File: src/rtl/nt_node_stim_gen.sv
// Pattern generator and response compactor for an Nt-node-under-test: LFSR stimulus over valid/ready, MISR signature.
// Optional golden-signature compare is enabled by defining NT_STIM_GOLDEN_CMP_EN.
module nt_node_stim_gen #(
    parameter int STIM_W   = 4,
    parameter int LFSR_W   = 16,
    parameter int NUM_VEC  = 256,
    parameter int RESP_LAT = 2
) (
    input  logic              I1470,
    input  logic              I1477,
    input  logic              start,
    input  logic [15:0]       seed,
    output logic [STIM_W-1:0] stim,
    output logic              stim_valid,
    input  logic              stim_ready,
    input  logic              resp,
    output logic              busy,
    output logic              done,
    output logic [15:0]       signature,
    output logic [15:0]       vec_cnt
`ifdef NT_STIM_GOLDEN_CMP_EN
    ,
    input  logic [15:0]       golden_sig,
    output logic              mismatch
`endif
);

    typedef enum logic [2:0] {
        ST_IDLE  = 3'd0,
        ST_SEED  = 3'd1,
        ST_RUN   = 3'd2,
        ST_DRAIN = 3'd3,
        ST_DONE  = 3'd4
    } state_t;

    function automatic logic [LFSR_W-1:0] lfsr_step(input logic [LFSR_W-1:0] l);
        return {l[14:0], l[15] ^ l[13] ^ l[12] ^ l[10]};
    endfunction

    function automatic logic [LFSR_W-1:0] misr_step(input logic [LFSR_W-1:0] s, input logic r);
        return {s[14:0], s[15] ^ s[13] ^ s[12] ^ s[10]} ^ {15'b0, r};
    endfunction

    state_t              state_r;
    logic [LFSR_W-1:0]   lfsr_r;
    logic [LFSR_W-1:0]   sig_r;
    logic [15:0]         cnt_r;
    logic [RESP_LAT-1:0] vpipe_r;
    logic                valid_r;
    logic                busy_r;
    logic                done_r;
    logic                xfer_s;
    logic [RESP_LAT-1:0] pipe_next_s;

    assign xfer_s = (state_r == ST_RUN) && valid_r && stim_ready;

    // Valid pipeline: each transfer launches a token that reaches the output stage RESP_LAT-1 edges later
    always_comb begin
        pipe_next_s    = vpipe_r << 1;
        pipe_next_s[0] = xfer_s;
    end

    // Control FSM, pattern LFSR, MISR and vector counter
    always_ff @(posedge I1470 or posedge I1477) begin
        if (I1477) begin
            state_r  <= ST_IDLE;
            lfsr_r   <= 16'h0001;
            sig_r    <= 16'h0000;
            cnt_r    <= 16'h0000;
            vpipe_r  <= {RESP_LAT{1'b0}};
            valid_r  <= 1'b0;
            busy_r   <= 1'b0;
            done_r   <= 1'b0;
`ifdef NT_STIM_GOLDEN_CMP_EN
            mismatch <= 1'b0;
`endif
        end else begin
            vpipe_r <= pipe_next_s;
            // Token at the output stage means resp now belongs to an accepted vector
            if (vpipe_r[RESP_LAT-1]) begin
                sig_r <= misr_step(sig_r, resp);
            end
            case (state_r)
                ST_IDLE, ST_DONE: begin
                    if (start) begin
                        state_r  <= ST_SEED;
                        lfsr_r   <= (seed == 16'h0000) ? 16'h0001 : seed;
                        sig_r    <= 16'h0000;
                        cnt_r    <= 16'h0000;
                        busy_r   <= 1'b1;
                        done_r   <= 1'b0;
`ifdef NT_STIM_GOLDEN_CMP_EN
                        mismatch <= 1'b0;
`endif
                    end
                end
                ST_SEED: begin
                    state_r <= ST_RUN;
                    valid_r <= 1'b1;
                end
                ST_RUN: begin
                    if (xfer_s) begin
                        lfsr_r <= lfsr_step(lfsr_r);
                        cnt_r  <= cnt_r + 16'd1;
                        if (cnt_r == 16'(NUM_VEC - 1)) begin
                            state_r <= ST_DRAIN;
                            valid_r <= 1'b0;
                        end
                    end
                end
                ST_DRAIN: begin
                    if (vpipe_r == {RESP_LAT{1'b0}}) begin
                        state_r  <= ST_DONE;
                        busy_r   <= 1'b0;
                        done_r   <= 1'b1;
`ifdef NT_STIM_GOLDEN_CMP_EN
                        mismatch <= (sig_r != golden_sig);
`endif
                    end
                end
                default: begin
                    state_r <= ST_IDLE;
                    valid_r <= 1'b0;
                    busy_r  <= 1'b0;
                    done_r  <= 1'b0;
                end
            endcase
        end
    end

    assign stim       = lfsr_r[STIM_W-1:0];
    assign stim_valid = valid_r;
    assign busy       = busy_r;
    assign done       = done_r;
    assign signature  = sig_r;
    assign vec_cnt    = cnt_r;

endmodule

File: config.mk
export PLATFORM = asap7
export DESIGN_NAME = nt_node_stim_gen
export DESIGN_NICKNAME = d
export VERILOG_FILES = /design/src/rtl/nt_node_stim_gen.sv
export SDC_FILE = /design/constraint.sdc
export NUM_CORES = 1
export LEC_CHECK = 0
export BUFFER_PORTS_ARGS = -buffer_cell BUFx2_ASAP7_75t_R
export CORE_ASPECT_RATIO = 0.75
export CORE_MARGIN = 2
export CORE_UTILIZATION = 35
export CORNER = BC
export DETAILED_ROUTE_END_ITERATION = 16
export GPL_ROUTABILITY_DRIVEN = 0
export PLACE_DENSITY = 0.56
export SLEW_MARGIN = 5
export SYNTH_ARGS = -nofsm -noshare
export SYNTH_HDL_FRONTEND = slang
export SYNTH_SLANG_ARGS = --single-unit
File: constraint.sdc
# times in ps, capacitances in fF
create_clock -name I1470 -period 570 [get_ports I1470]
set_clock_uncertainty 5 [all_clocks]
set_input_delay 57 -clock I1470 [delete_from_list [all_inputs] [get_ports I1470]]
set_output_delay 57 -clock I1470 [all_outputs]
set_load 1 [all_outputs]
==> summary.md, run 1 <==
| Metric | Value |
|---|---|
| Status | `complete, no violations` |
| Worst Path Required | `597 ps` |
| Logic pwr share | `47.8%` |
| Synth Warn # | `1` |
| Max H-tree Level | `2` |
| Sum of routed wire length over all layers | `953 µm` |
| Vias in the first global route | `2885` |
| Cts bufs inserted | `5` |
| Die footprint | `239 µm²` |
| Pwr dens | `12400 nW/µm²` |
| Hold path depth | `3` |
| Final Cycle Share | `57.3%` |
| Synth area leaders | `DFFASRHQNx1 (46%), OA211x2 (8.1%), NAND2x1 (6.9%), INVx1 (4.9%), AOI21x1 (4.6%)` |
| First-pass GRT wire length | `1.51 mm` |
| Number of hold buffers added after cts | `0` |
| NetSw | `0.258 mW` |
| Rel. slew slack | `38.2%` |
| Setup TNS | `0 ps` |
| Cell area after layout | `53.7 µm²` |
| R2r worst-path depth | `5` |
| Min cycle time layout | `326 ps` |
| Layout cell share with drive strength beyond 1 | `32.3%` |
| Overflow left after global routing | `0` |
| Clock Power Share | `14.7%` |
| Final Core Density | `42.1%` |
| Hold EP | `state_r[2]` |
| Count of final max-slew check failures | `0` |
| # setup viols final | `0` |
| Longest Clk Path Bufs | `2` |
| Cell-internal power | `0.410 mW` |
| ANT cells | `0` |
| Fill count | `677` |
| Total clock sinks | `56` |
| Synth Flop Type | `DFFASRHQNx1` |
| WP data arrival | `353 ps` |
| Largest stage delay, worst path | `125 ps` |
| Pin count of the biggest net entering global routing | `34` |
| Nets | `432` |
| Post-synth top area share | `46.3%` |
| Via-to-Cell Ratio | `6.80` |
| Yosys cell types | `31` |
| Setup crit end kind | `flop` |
| Yosys reg bits | `56` |
| HP Class | `input port to flop` |
| FF-to-FF setup slack | `244 ps` |
| HP Start | `start` |
| Slowest-stage cell, CP | `DFFASRHQNx1` |
| Initial core utilization | `35.9%` |
| Ys async rst share | `100%` |
| Syn Inst Count | `315` |
| Starting DRT DRC Count | `86` |
| Unrepaired setup endpoints after global routing | `false` |
| Clock latency on the worst-skew pair | `45 ps` |
| Global-route usage over all layers | `4.81%` |
| Core ar. | `128 µm²` |
| Most frequent cells in the layout | `BUFx2 (59), DFFASRHQNx1 (56), TIEHIx1 (56)` |
| Maxcap violations | `0` |
| Synth area leader | `DFFASRHQNx1` |
| DR DRC count | `0` |
| Register share of total power | `37.5%` |
| R2r startpoint | `vpipe_r[1]` |
| Power after layout | `0.668 mW` |
| CP Cell Sequence | `NAND2x1 -> AO32x1 -> OR3x1 -> OAI21x1 -> AND3x1` |
| Die Ht | `13.9 µm` |
| Sequential share of the synthesized area | `46.3%` |
| Area Growth Syn to Fin | `17.2%` |
| RR Endpoint | `vec_cnt[2]` |
| WL/cell | `1.97 µm` |
| CTS-repair resized insts | `0` |
| Vias | `3292` |
| Worst-path maximum fanout | `33` |
| Area after DPL | `52.6 µm²` |
| I/O pins | `60` |
| CTS root buf | `BUFx4` |
| CTS tree | `done` |
| Final Hold Fails | `0` |
| Synth Area per Inst | `0.145 µm²` |
| Worst-margin pin slew | `198 ps` |
| Antenna Nets Post-Route | `0` |
| Most common cell after layout, fill and taps aside | `BUFx2` |
| Port Buffers | `59` |
| Row count | `36` |
| Die Wd | `17.2 µm` |
| Mapped Area | `45.8 µm²` |
| Sw frac | `38.6%` |
| Critical path class | `flop to flop` |
| Post-detail-place hpwl | `707 µm` |
| Worst-path clk slew | `22 ps` |
| Fmax | `3060 MHz` |
| DRT Pass-1 Iters | `2` |
| Post-CTS Repair Setup Buffers | `0` |
| Leakage | `25.0 nW` |
| Worst VDD drop | `3.81 mV` |
| Startpoint types | `flop` |
==> routing by layer <==
metal  routed length, µm  vias up  track usage, %
M7                     0        -               0
M4                    82       44            1.65
M2                   398     1841            11.7
M3                   431      200            8.61
M6                     0        0               0
M5                    40        0            1.64
M1                     -     1207               -
==> how the worst max path moves through the flow <==
stage,endpoint,from
after floorplan,vec_cnt[6],state_r[0]
after CTS,vec_cnt[2],vpipe_r[1]
after detailed placement,vec_cnt[2],vpipe_r[1]
final,vec_cnt[2],vpipe_r[1]
after global placement,vec_cnt[2],vpipe_r[1]
after global routing,vec_cnt[2],vpipe_r[1]
==> cell families (layout without fill, tap and decap cells) <==
logic type,Yosys count,in the layout,synth area share (%)
other,1,56,0.0955
buffers and inverters,77,119,9.55
XOR/XNOR,8,8,2.80
AND/OR/NAND/NOR,92,92,18.8
AO/OA/AOI/OAI,81,81,22.4
flip-flops,56,56,46.3
==> worst max-delay path: cells and delay by family (launching register included) <==
family,cells,cell delay [ps]
simple gates,3,121
compound gates,2,59
flops,1,125
==> layout make-up <==
| cell class | instances | area, µm² | area share (%) |
|---|---|---|---|
| inverter | 51 | 2.23 | 4.15 |
| clock buffer | 8 | 1.15 | 2.14 |
| timing repair buffer | 60 | 4.39 | 8.17 |
| multi-input combinational | 181 | 20.2 | 37.6 |
| tie | 56 | 2.45 | 4.56 |
| tap | 72 | 2.10 | 3.91 |
| sequential | 56 | 21.2 | 39.5 |
==> stage by stage <==
stage	std cells	hold slack [ps]	worst slack, ps
finish	484	29.1	244
global route	484	29.3	236
CTS	484	27.8	243
detailed placement	476	31.6	247
global placement	476	31.1	253
floorplan	370	30.6	358
==> synth_stat cells (all sizes together), types with 2 or more instances <==
cell and instances:
OAI21 4, AND2 2, OR2 2, AND3 10, INV 51, AO31 7
NOR2 10, OR4 8, OA31 2, NAND2 36, OR5 6, AO21 7
OA211 32, XNOR2 7, AND5 5, AND4 3, OR3 10, OA21 7
AO32 3, AOI21 18, BUF 26, DFFASRHQN 56
==> power by group through the flow <==
stage | registers (mW) | logic, mW | clock network [mW]
2_1_floorplan | 0.235 | 0.292 | 0
3_3_place_gp | 0.254 | 0.321 | 0
3_5_place_dp | 0.254 | 0.322 | 0
4_1_cts | 0.250 | 0.323 | 0.100
5_1_grt | 0.255 | 0.338 | 0.104
6_report | 0.250 | 0.319 | 0.0982
==> flip-flops by register name, summed over array words and instances, names as in the netlist <==
signal and flops:
lfsr_r 16, state_r 3, vpipe_r 2, busy 1, stim_valid 1, done 1
signature 16, vec_cnt 16
Power figures use the tool's default switching activity.
==> run 2, diff against run 1 <==
--- a/config.mk
+++ b/config.mk
@@ -12,7 +12,7 @@
 export CORNER = BC
 export DETAILED_ROUTE_END_ITERATION = 16
 export GPL_ROUTABILITY_DRIVEN = 0
-export PLACE_DENSITY = 0.56
+export PLACE_DENSITY = 0.58
 export SLEW_MARGIN = 5
 export SYNTH_ARGS = -nofsm -noshare
 export SYNTH_HDL_FRONTEND = slang
==> constraint.sdc (replaced) <==
# times in ps, capacitances in fF
create_clock -name I1470 -period 270 [get_ports I1470]
set_clock_uncertainty 5 [all_clocks]
set_input_delay 27 -clock I1470 [delete_from_list [all_inputs] [get_ports I1470]]
set_output_delay 27 -clock I1470 [all_outputs]
set_load 1 [all_outputs]
==> summary.md, run 2 (synthesized netlist as in run 1, its figures left out) <==
| Metric | Value |
|---|---|
| Most common cell after layout, fill and taps aside | `BUFx2` |
| WP depth | `5 (unchanged)` |
| Total clock sinks | `56 (unchanged)` |
| Area after DPL | `53.3 µm² (+1.4%)` |
| # setup viols final | `0 (unchanged)` |
| Worst hold slack | `3.60 ps (-25.5 ps)` |
| Vias in the first global route | `2992 (+3.7%)` |
| Cell area after layout | `54.3 µm² (+1.1%)` |
| Power after layout | `1.37 mW (+110%)` |
| Global-route usage over all layers | `4.88% (+0.071 points)` |
| CP Buf/Inv Count | `0 (unchanged)` |
| Antenna Nets Post-Route | `0 (unchanged)` |
| Final Hold Fails | `0 (unchanged)` |
| Max H-tree Level | `2 (unchanged)` |
| Overflow left after global routing | `0 (unchanged)` |
| Die Ht | `13.9 µm (unchanged)` |
| Leakage | `25.6 nW (+2.3%)` |
| Die footprint | `239 µm² (unchanged)` |
| Pin count of the biggest net entering global routing | `33 (-2.9%)` |
| First-pass GRT wire length | `1.54 mm (+2.0%)` |
| DRT Pass-1 Iters | `4 (+2)` |
| Sum of routed wire length over all layers | `958 µm (+0.52%)` |
| Setup crit end kind | `flop` |
| Place WS | `38.5 ps (-208 ps)` |
| Critical path class | `flop to flop` |
| Final worst slack | `32.7 ps (-211 ps)` |
| Delay-heaviest family, CP | `simple AND/OR/NAND/NOR gates` |
| Worst-path maximum fanout | `10 (-70%)` |
| CTS tree | `done` |
| Most frequent cells in the layout | `BUFx2 (63), DFFASRHQNx1 (56), TIEHIx1 (56)` |
| Nets | `443 (+2.5%)` |
| Largest stage delay, worst path | `61 ps (-64 ps)` |
| Startpoint types | `flop` |
| Initial core utilization | `35.9% (unchanged)` |
| Core ar. | `128 µm² (unchanged)` |
| Worst VDD drop | `7.65 mV (+100%)` |
| Unrepaired setup endpoints after global routing | `false` |
| Starting DRT DRC Count | `94 (+9.3%)` |
| Worst-margin pin slew | `98.8 ps (-99.0 ps)` |
| Longest Clk Path Bufs | `2 (unchanged)` |
| Final Core Density | `42.6% (+0.47 points)` |
| WL/cell | `1.94 µm (-1.7%)` |
| Row count | `36 (unchanged)` |
| Area Growth Syn to Fin | `18.5%` |
| CP Cell Sequence | `AND2x2 -> AO32x1 -> OR5x1 -> OR4x1 -> AOI21x1` |
| Placed cell count | `484 (+1.7%)` |
| Finished Layout Cells | `495 (+2.3%)` |
| R2r worst-path depth | `5 (unchanged)` |
| Maxcap violations | `0 (unchanged)` |
| Die Wd | `17.2 µm (unchanged)` |
| Worst-path clk slew | `24 ps (+2 ps)` |
| Slowest-stage cell, CP | `DFFASRHQNx1` |
| Via-to-Cell Ratio | `6.72 (-1.2%)` |
| Count of final max-slew check failures | `0 (unchanged)` |
| Layout cell share with drive strength beyond 1 | `34.0% (+1.8 points)` |
| I/O pins | `60 (unchanged)` |
| Hold path depth | `4 (+1)` |
| Post-detail-place hpwl | `722 µm (+2.2%)` |
| Worst Path Required | `297 ps (-299 ps)` |
| Fill count | `670 (-1.0%)` |
| Rel. slew slack | `69.1% (+31 points)` |
| ANT cells | `0 (unchanged)` |
| CTS root buf | `BUFx4` |
| Status | `complete, no violations` |
| Port Buffers | `59 (unchanged)` |
| CTS-repair resized insts | `0 (unchanged)` |
| Post-CTS Repair Setup Buffers | `0 (unchanged)` |
| WP data arrival | `265 ps (-88 ps)` |
| HP Class | `input port to flop` |
| Vias | `3328 (+1.1%)` |
| Cts bufs inserted | `5 (unchanged)` |
| Pwr dens | `25200 nW/µm² (+100%)` |
| Setup TNS | `0 ps (unchanged)` |
| Clock latency on the worst-skew pair | `46 ps (about the same)` |
| DR DRC count | `0 (unchanged)` |
| Final Cycle Share | `87.9% (+31 points)` |
| Fmax | `4210 MHz (+38%)` |
| Min cycle time layout | `237 ps (-89.1 ps)` |
-- run 2: cell type report --
cell class,count,area (µm²),share of cell area [%]
inverter,51,2.23,4.11
sequential,56,21.2,39.1
clock inverter,2,0.190,0.349
tap,72,2.10,3.86
clock buffer,6,0.583,1.07
multi-input combinational,181,20.2,37.1
timing repair buffer,71,5.37,9.88
tie,56,2.45,4.51
-- run 2: final timing paths --
path,startpoint,slack [ps],endpoint
worst max-delay path,state_r[1],33,vec_cnt[6]
max in group asynchronous,I1477,179,lfsr_r[0]
min in group asynchronous,I1477,12,signature[13]
worst min register to register,vpipe_r[0],29,vpipe_r[1]
worst min-delay path,seed[1],4,lfsr_r[1]
worst max register to register,state_r[1],33,vec_cnt[6]
-- run 2: timing repair --
item,CTS,global route
setup endpoints to repair,0,0
hold buffers,3,0
endpoints found under the hold margin,10,0
-- run 2: worst register-to-register path: stages (launching register included) --
cell         delay (ps)
DFFASRHQNx1          61
AND2x2               26
AO32x1               28
OR5x1                56
OR4x1                39
AOI21x1              11
-- run 2: layer usage --
layer  GRT usage [%]  wire length (µm)
M2              11.6               403
M3              9.00               437
M4              1.50                70
M5              1.83                46
M6                 0                 0
M7                 0                 0
-- run 2: power by group --
part	internal [mW]	switching, mW	total [mW]
clock network	0.0554	0.106	0.162
registers	0.408	0.0961	0.504
logic	0.351	0.354	0.705
total	0.814	0.557	1.37
==> run 3, diff against run 2 <==
--- a/config.mk
+++ b/config.mk
@@ -10,9 +10,10 @@
 export CORE_MARGIN = 2
 export CORE_UTILIZATION = 35
 export CORNER = BC
+export CTS_CLUSTER_DIAMETER = 40
 export DETAILED_ROUTE_END_ITERATION = 16
 export GPL_ROUTABILITY_DRIVEN = 0
-export PLACE_DENSITY = 0.58
+export PLACE_DENSITY = 0.56
 export SLEW_MARGIN = 5
 export SYNTH_ARGS = -nofsm -noshare
 export SYNTH_HDL_FRONTEND = slang
==> constraint.sdc (replaced) <==
# times in ps, capacitances in fF
create_clock -name I1470 -period 300 [get_ports I1470]
set_clock_uncertainty 5 [all_clocks]
set_input_delay 30 -clock I1470 [delete_from_list [all_inputs] [get_ports I1470]]
set_output_delay 30 -clock I1470 [all_outputs]
set_load 1 [all_outputs]
==> summary.md, run 3 (synthesized netlist as in run 1, its figures left out) <==
| Metric | Value |
|---|---|
| Sum of routed wire length over all layers | `977 µm (+2.0%)` |
| Nets | `440 (-0.68%)` |
| Worst-path maximum fanout | `11 (+1)` |
| Via-to-Cell Ratio | `6.72 (about the same)` |
| Maxcap violations | `0 (unchanged)` |
| Overflow left after global routing | `0 (unchanged)` |
| Total clock sinks | `56 (unchanged)` |
| Post-CTS Repair Setup Buffers | `0 (unchanged)` |
| Register share of total power | `37.0% (+0.2 points)` |
| Post-detail-place hpwl | `726 µm (+0.47%)` |
| R2r startpoint | `state_r[1]` |
| Placed cell count | `483 (-0.21%)` |
| Cts bufs inserted | `5 (unchanged)` |
| Area Growth Syn to Fin | `18.3%` |
| Vias in the first global route | `2954 (-1.3%)` |
| Setup crit end kind | `flop` |
| Sw frac | `39.9% (-0.66 points)` |
| Clock latency on the worst-skew pair | `45 ps (about the same)` |
| Count of final max-slew check failures | `0 (unchanged)` |
| DRT Pass-1 Iters | `4 (unchanged)` |
| Fmax | `3990 MHz (-5.4%)` |
| DR DRC count | `0 (unchanged)` |
| Final Cycle Share | `83.6% (-4.3 points)` |
| Most common cell after layout, fill and taps aside | `BUFx2` |
| Port Buffers | `59 (unchanged)` |
| M2 GRT Util | `11.8% (+0.25 points)` |
| Antenna Nets Post-Route | `0 (unchanged)` |
| Core ar. | `128 µm² (unchanged)` |
| Max H-tree Level | `2 (unchanged)` |
| CTS root buf | `BUFx4` |
| Critical path class | `flop to flop` |
| CTS tree | `done` |
| Fill count | `672 (+0.30%)` |
| Hold EP | `lfsr_r[2]` |
| Cell-internal power | `0.746 mW (-8.4%)` |
| Worst-path clk slew | `22 ps (-2 ps)` |
| Worst Path Required | `328 ps (+30 ps)` |
| Global-route usage over all layers | `4.94% (+0.058 points)` |
| Min cycle time layout | `251 ps (+13.6 ps)` |
| Final Hold Fails | `0 (unchanged)` |
| Starting DRT DRC Count | `56 (-40%)` |
| Setup TNS | `0 ps (unchanged)` |
| Vias | `3308 (-0.60%)` |
| Longest Clk Path Bufs | `2 (unchanged)` |
| # setup viols final | `0 (unchanged)` |
| Worst-margin pin slew | `144 ps (+45.7 ps)` |
| Worst VDD drop | `5.53 mV (-28%)` |
| WL/cell | `1.99 µm (+2.6%)` |
| Clock Power Share | `12.2% (+0.4 points)` |
| HP Start | `seed[2]` |
| First-pass GRT wire length | `1.55 mm (+0.32%)` |
| Reg area | `21.2 µm² (unchanged)` |
| Die footprint | `239 µm² (unchanged)` |
| GR Util M3 | `9.04% (+0.038 points)` |
| Die Wd | `17.2 µm (unchanged)` |
| Unrepaired setup endpoints after global routing | `false` |
| Worst hold slack | `8.34 ps (+4.74 ps)` |
| NetSw | `0.496 mW (-11%)` |
| Startpoint types | `flop` |
| Die Ht | `13.9 µm (unchanged)` |
| I/O pins | `60 (unchanged)` |
| Leakage | `25.5 nW (-0.45%)` |
| Layout cell share with drive strength beyond 1 | `33.6% (-0.47 points)` |
| Area occupied by multi-input gates | `20.2 µm² (unchanged)` |
| Status | `complete, no violations` |
| CP startpoint | `state_r[1]` |
| RR Endpoint | `vec_cnt[6]` |
| Logic pwr share | `50.8% (-0.6 points)` |
| Most frequent cells in the layout | `BUFx2 (62), DFFASRHQNx1 (56), TIEHIx1 (56)` |
| R2r worst-path depth | `5 (unchanged)` |
| Finished Layout Cells | `492 (-0.61%)` |
| ANT cells | `0 (unchanged)` |
| Row count | `36 (unchanged)` |
| WP data arrival | `279 ps (+14 ps)` |
| Initial core utilization | `35.9% (unchanged)` |
| HP Class | `input port to flop` |
| Pwr dens | `22900 nW/µm² (-9.2%)` |
| Gr busiest metal | `M2` |
| Rel. slew slack | `54.8% (-14 points)` |
| Hold path depth | `4 (unchanged)` |
| Pin count of the biggest net entering global routing | `33 (unchanged)` |
| M4 Track Usage GR | `1.34% (-0.16 points)` |
| FF-to-FF setup slack | `49 ps (+16 ps)` |
## run 3: cell count changes in the layout (fill, tap and decap cells not counted), sizes merged
cell	delta
BUF	-1
INV	-2
## run 3: worst max-delay path by stage
stage                  to  slack, ps  depth (start not counted)
4_1_cts        vec_cnt[6]         52                          5
2_1_floorplan  vec_cnt[6]         88                          6
5_1_grt        vec_cnt[6]         44                          5
3_5_place_dp   vec_cnt[6]         54                          5
3_3_place_gp   vec_cnt[6]         55                          5
6_report       vec_cnt[6]         49                          5
## run 3: through the flow
step | util [%] | instance area, µm² | setup WS [ps] | total power, mW
2_1_floorplan | - | 48.2 | 87.5 | 1.00
3_3_place_gp | 41.8 | 53.3 | 54.6 | 1.10
3_5_place_dp | 41.8 | 53.3 | 53.6 | 1.10
4_1_cts | 42.5 | 54.2 | 51.6 | 1.25
5_1_grt | 42.5 | 54.2 | 44.3 | 1.30
6_report | 42.5 | 54.2 | 49.1 | 1.24
## run 3: power by group through the flow
| stage | Sequential [mW] | Clock, mW | Combinational, mW |
|---|---|---|---|
| 6_report | 0.459 | 0.152 | 0.631 |
| 5_1_grt | 0.467 | 0.163 | 0.668 |
| 4_1_cts | 0.459 | 0.156 | 0.638 |
| 3_5_place_dp | 0.467 | 0 | 0.636 |
| 3_3_place_gp | 0.466 | 0 | 0.634 |
| 2_1_floorplan | 0.446 | 0 | 0.555 |
## run 3: worst max-delay path: stages (launching register included)
cell         delay, ps
DFFASRHQNx1         72
AND2x2              29
AO32x1              29
OR5x1               56
OR4x1               36
AOI21x1             10
## run 3: routing by layer
metal	part of all wire, %	wire [µm]
M2	43	416
M3	45	443
M4	7.1	69
M5	4.8	47
M6	0	0
M7	0	0
## run 3: cell type report
class / instances / share of cell area (%)
Sequential cell: 56 / 39.2
Tie cell: 56 / 4.52
Inverter: 51 / 4.12
Multi-Input combinational cell: 181 / 37.2
Clock buffer: 8 / 1.53
Tap cell: 72 / 3.87
Timing Repair Buffer: 68 / 9.58
## run 3: repair_timing
action / in CTS / in global routing
setup endpoints to repair: 0 / 0
hold buffers: 1 / 0
hold endpoints to repair: 1 / 0
gates resized for setup: 0 / 0
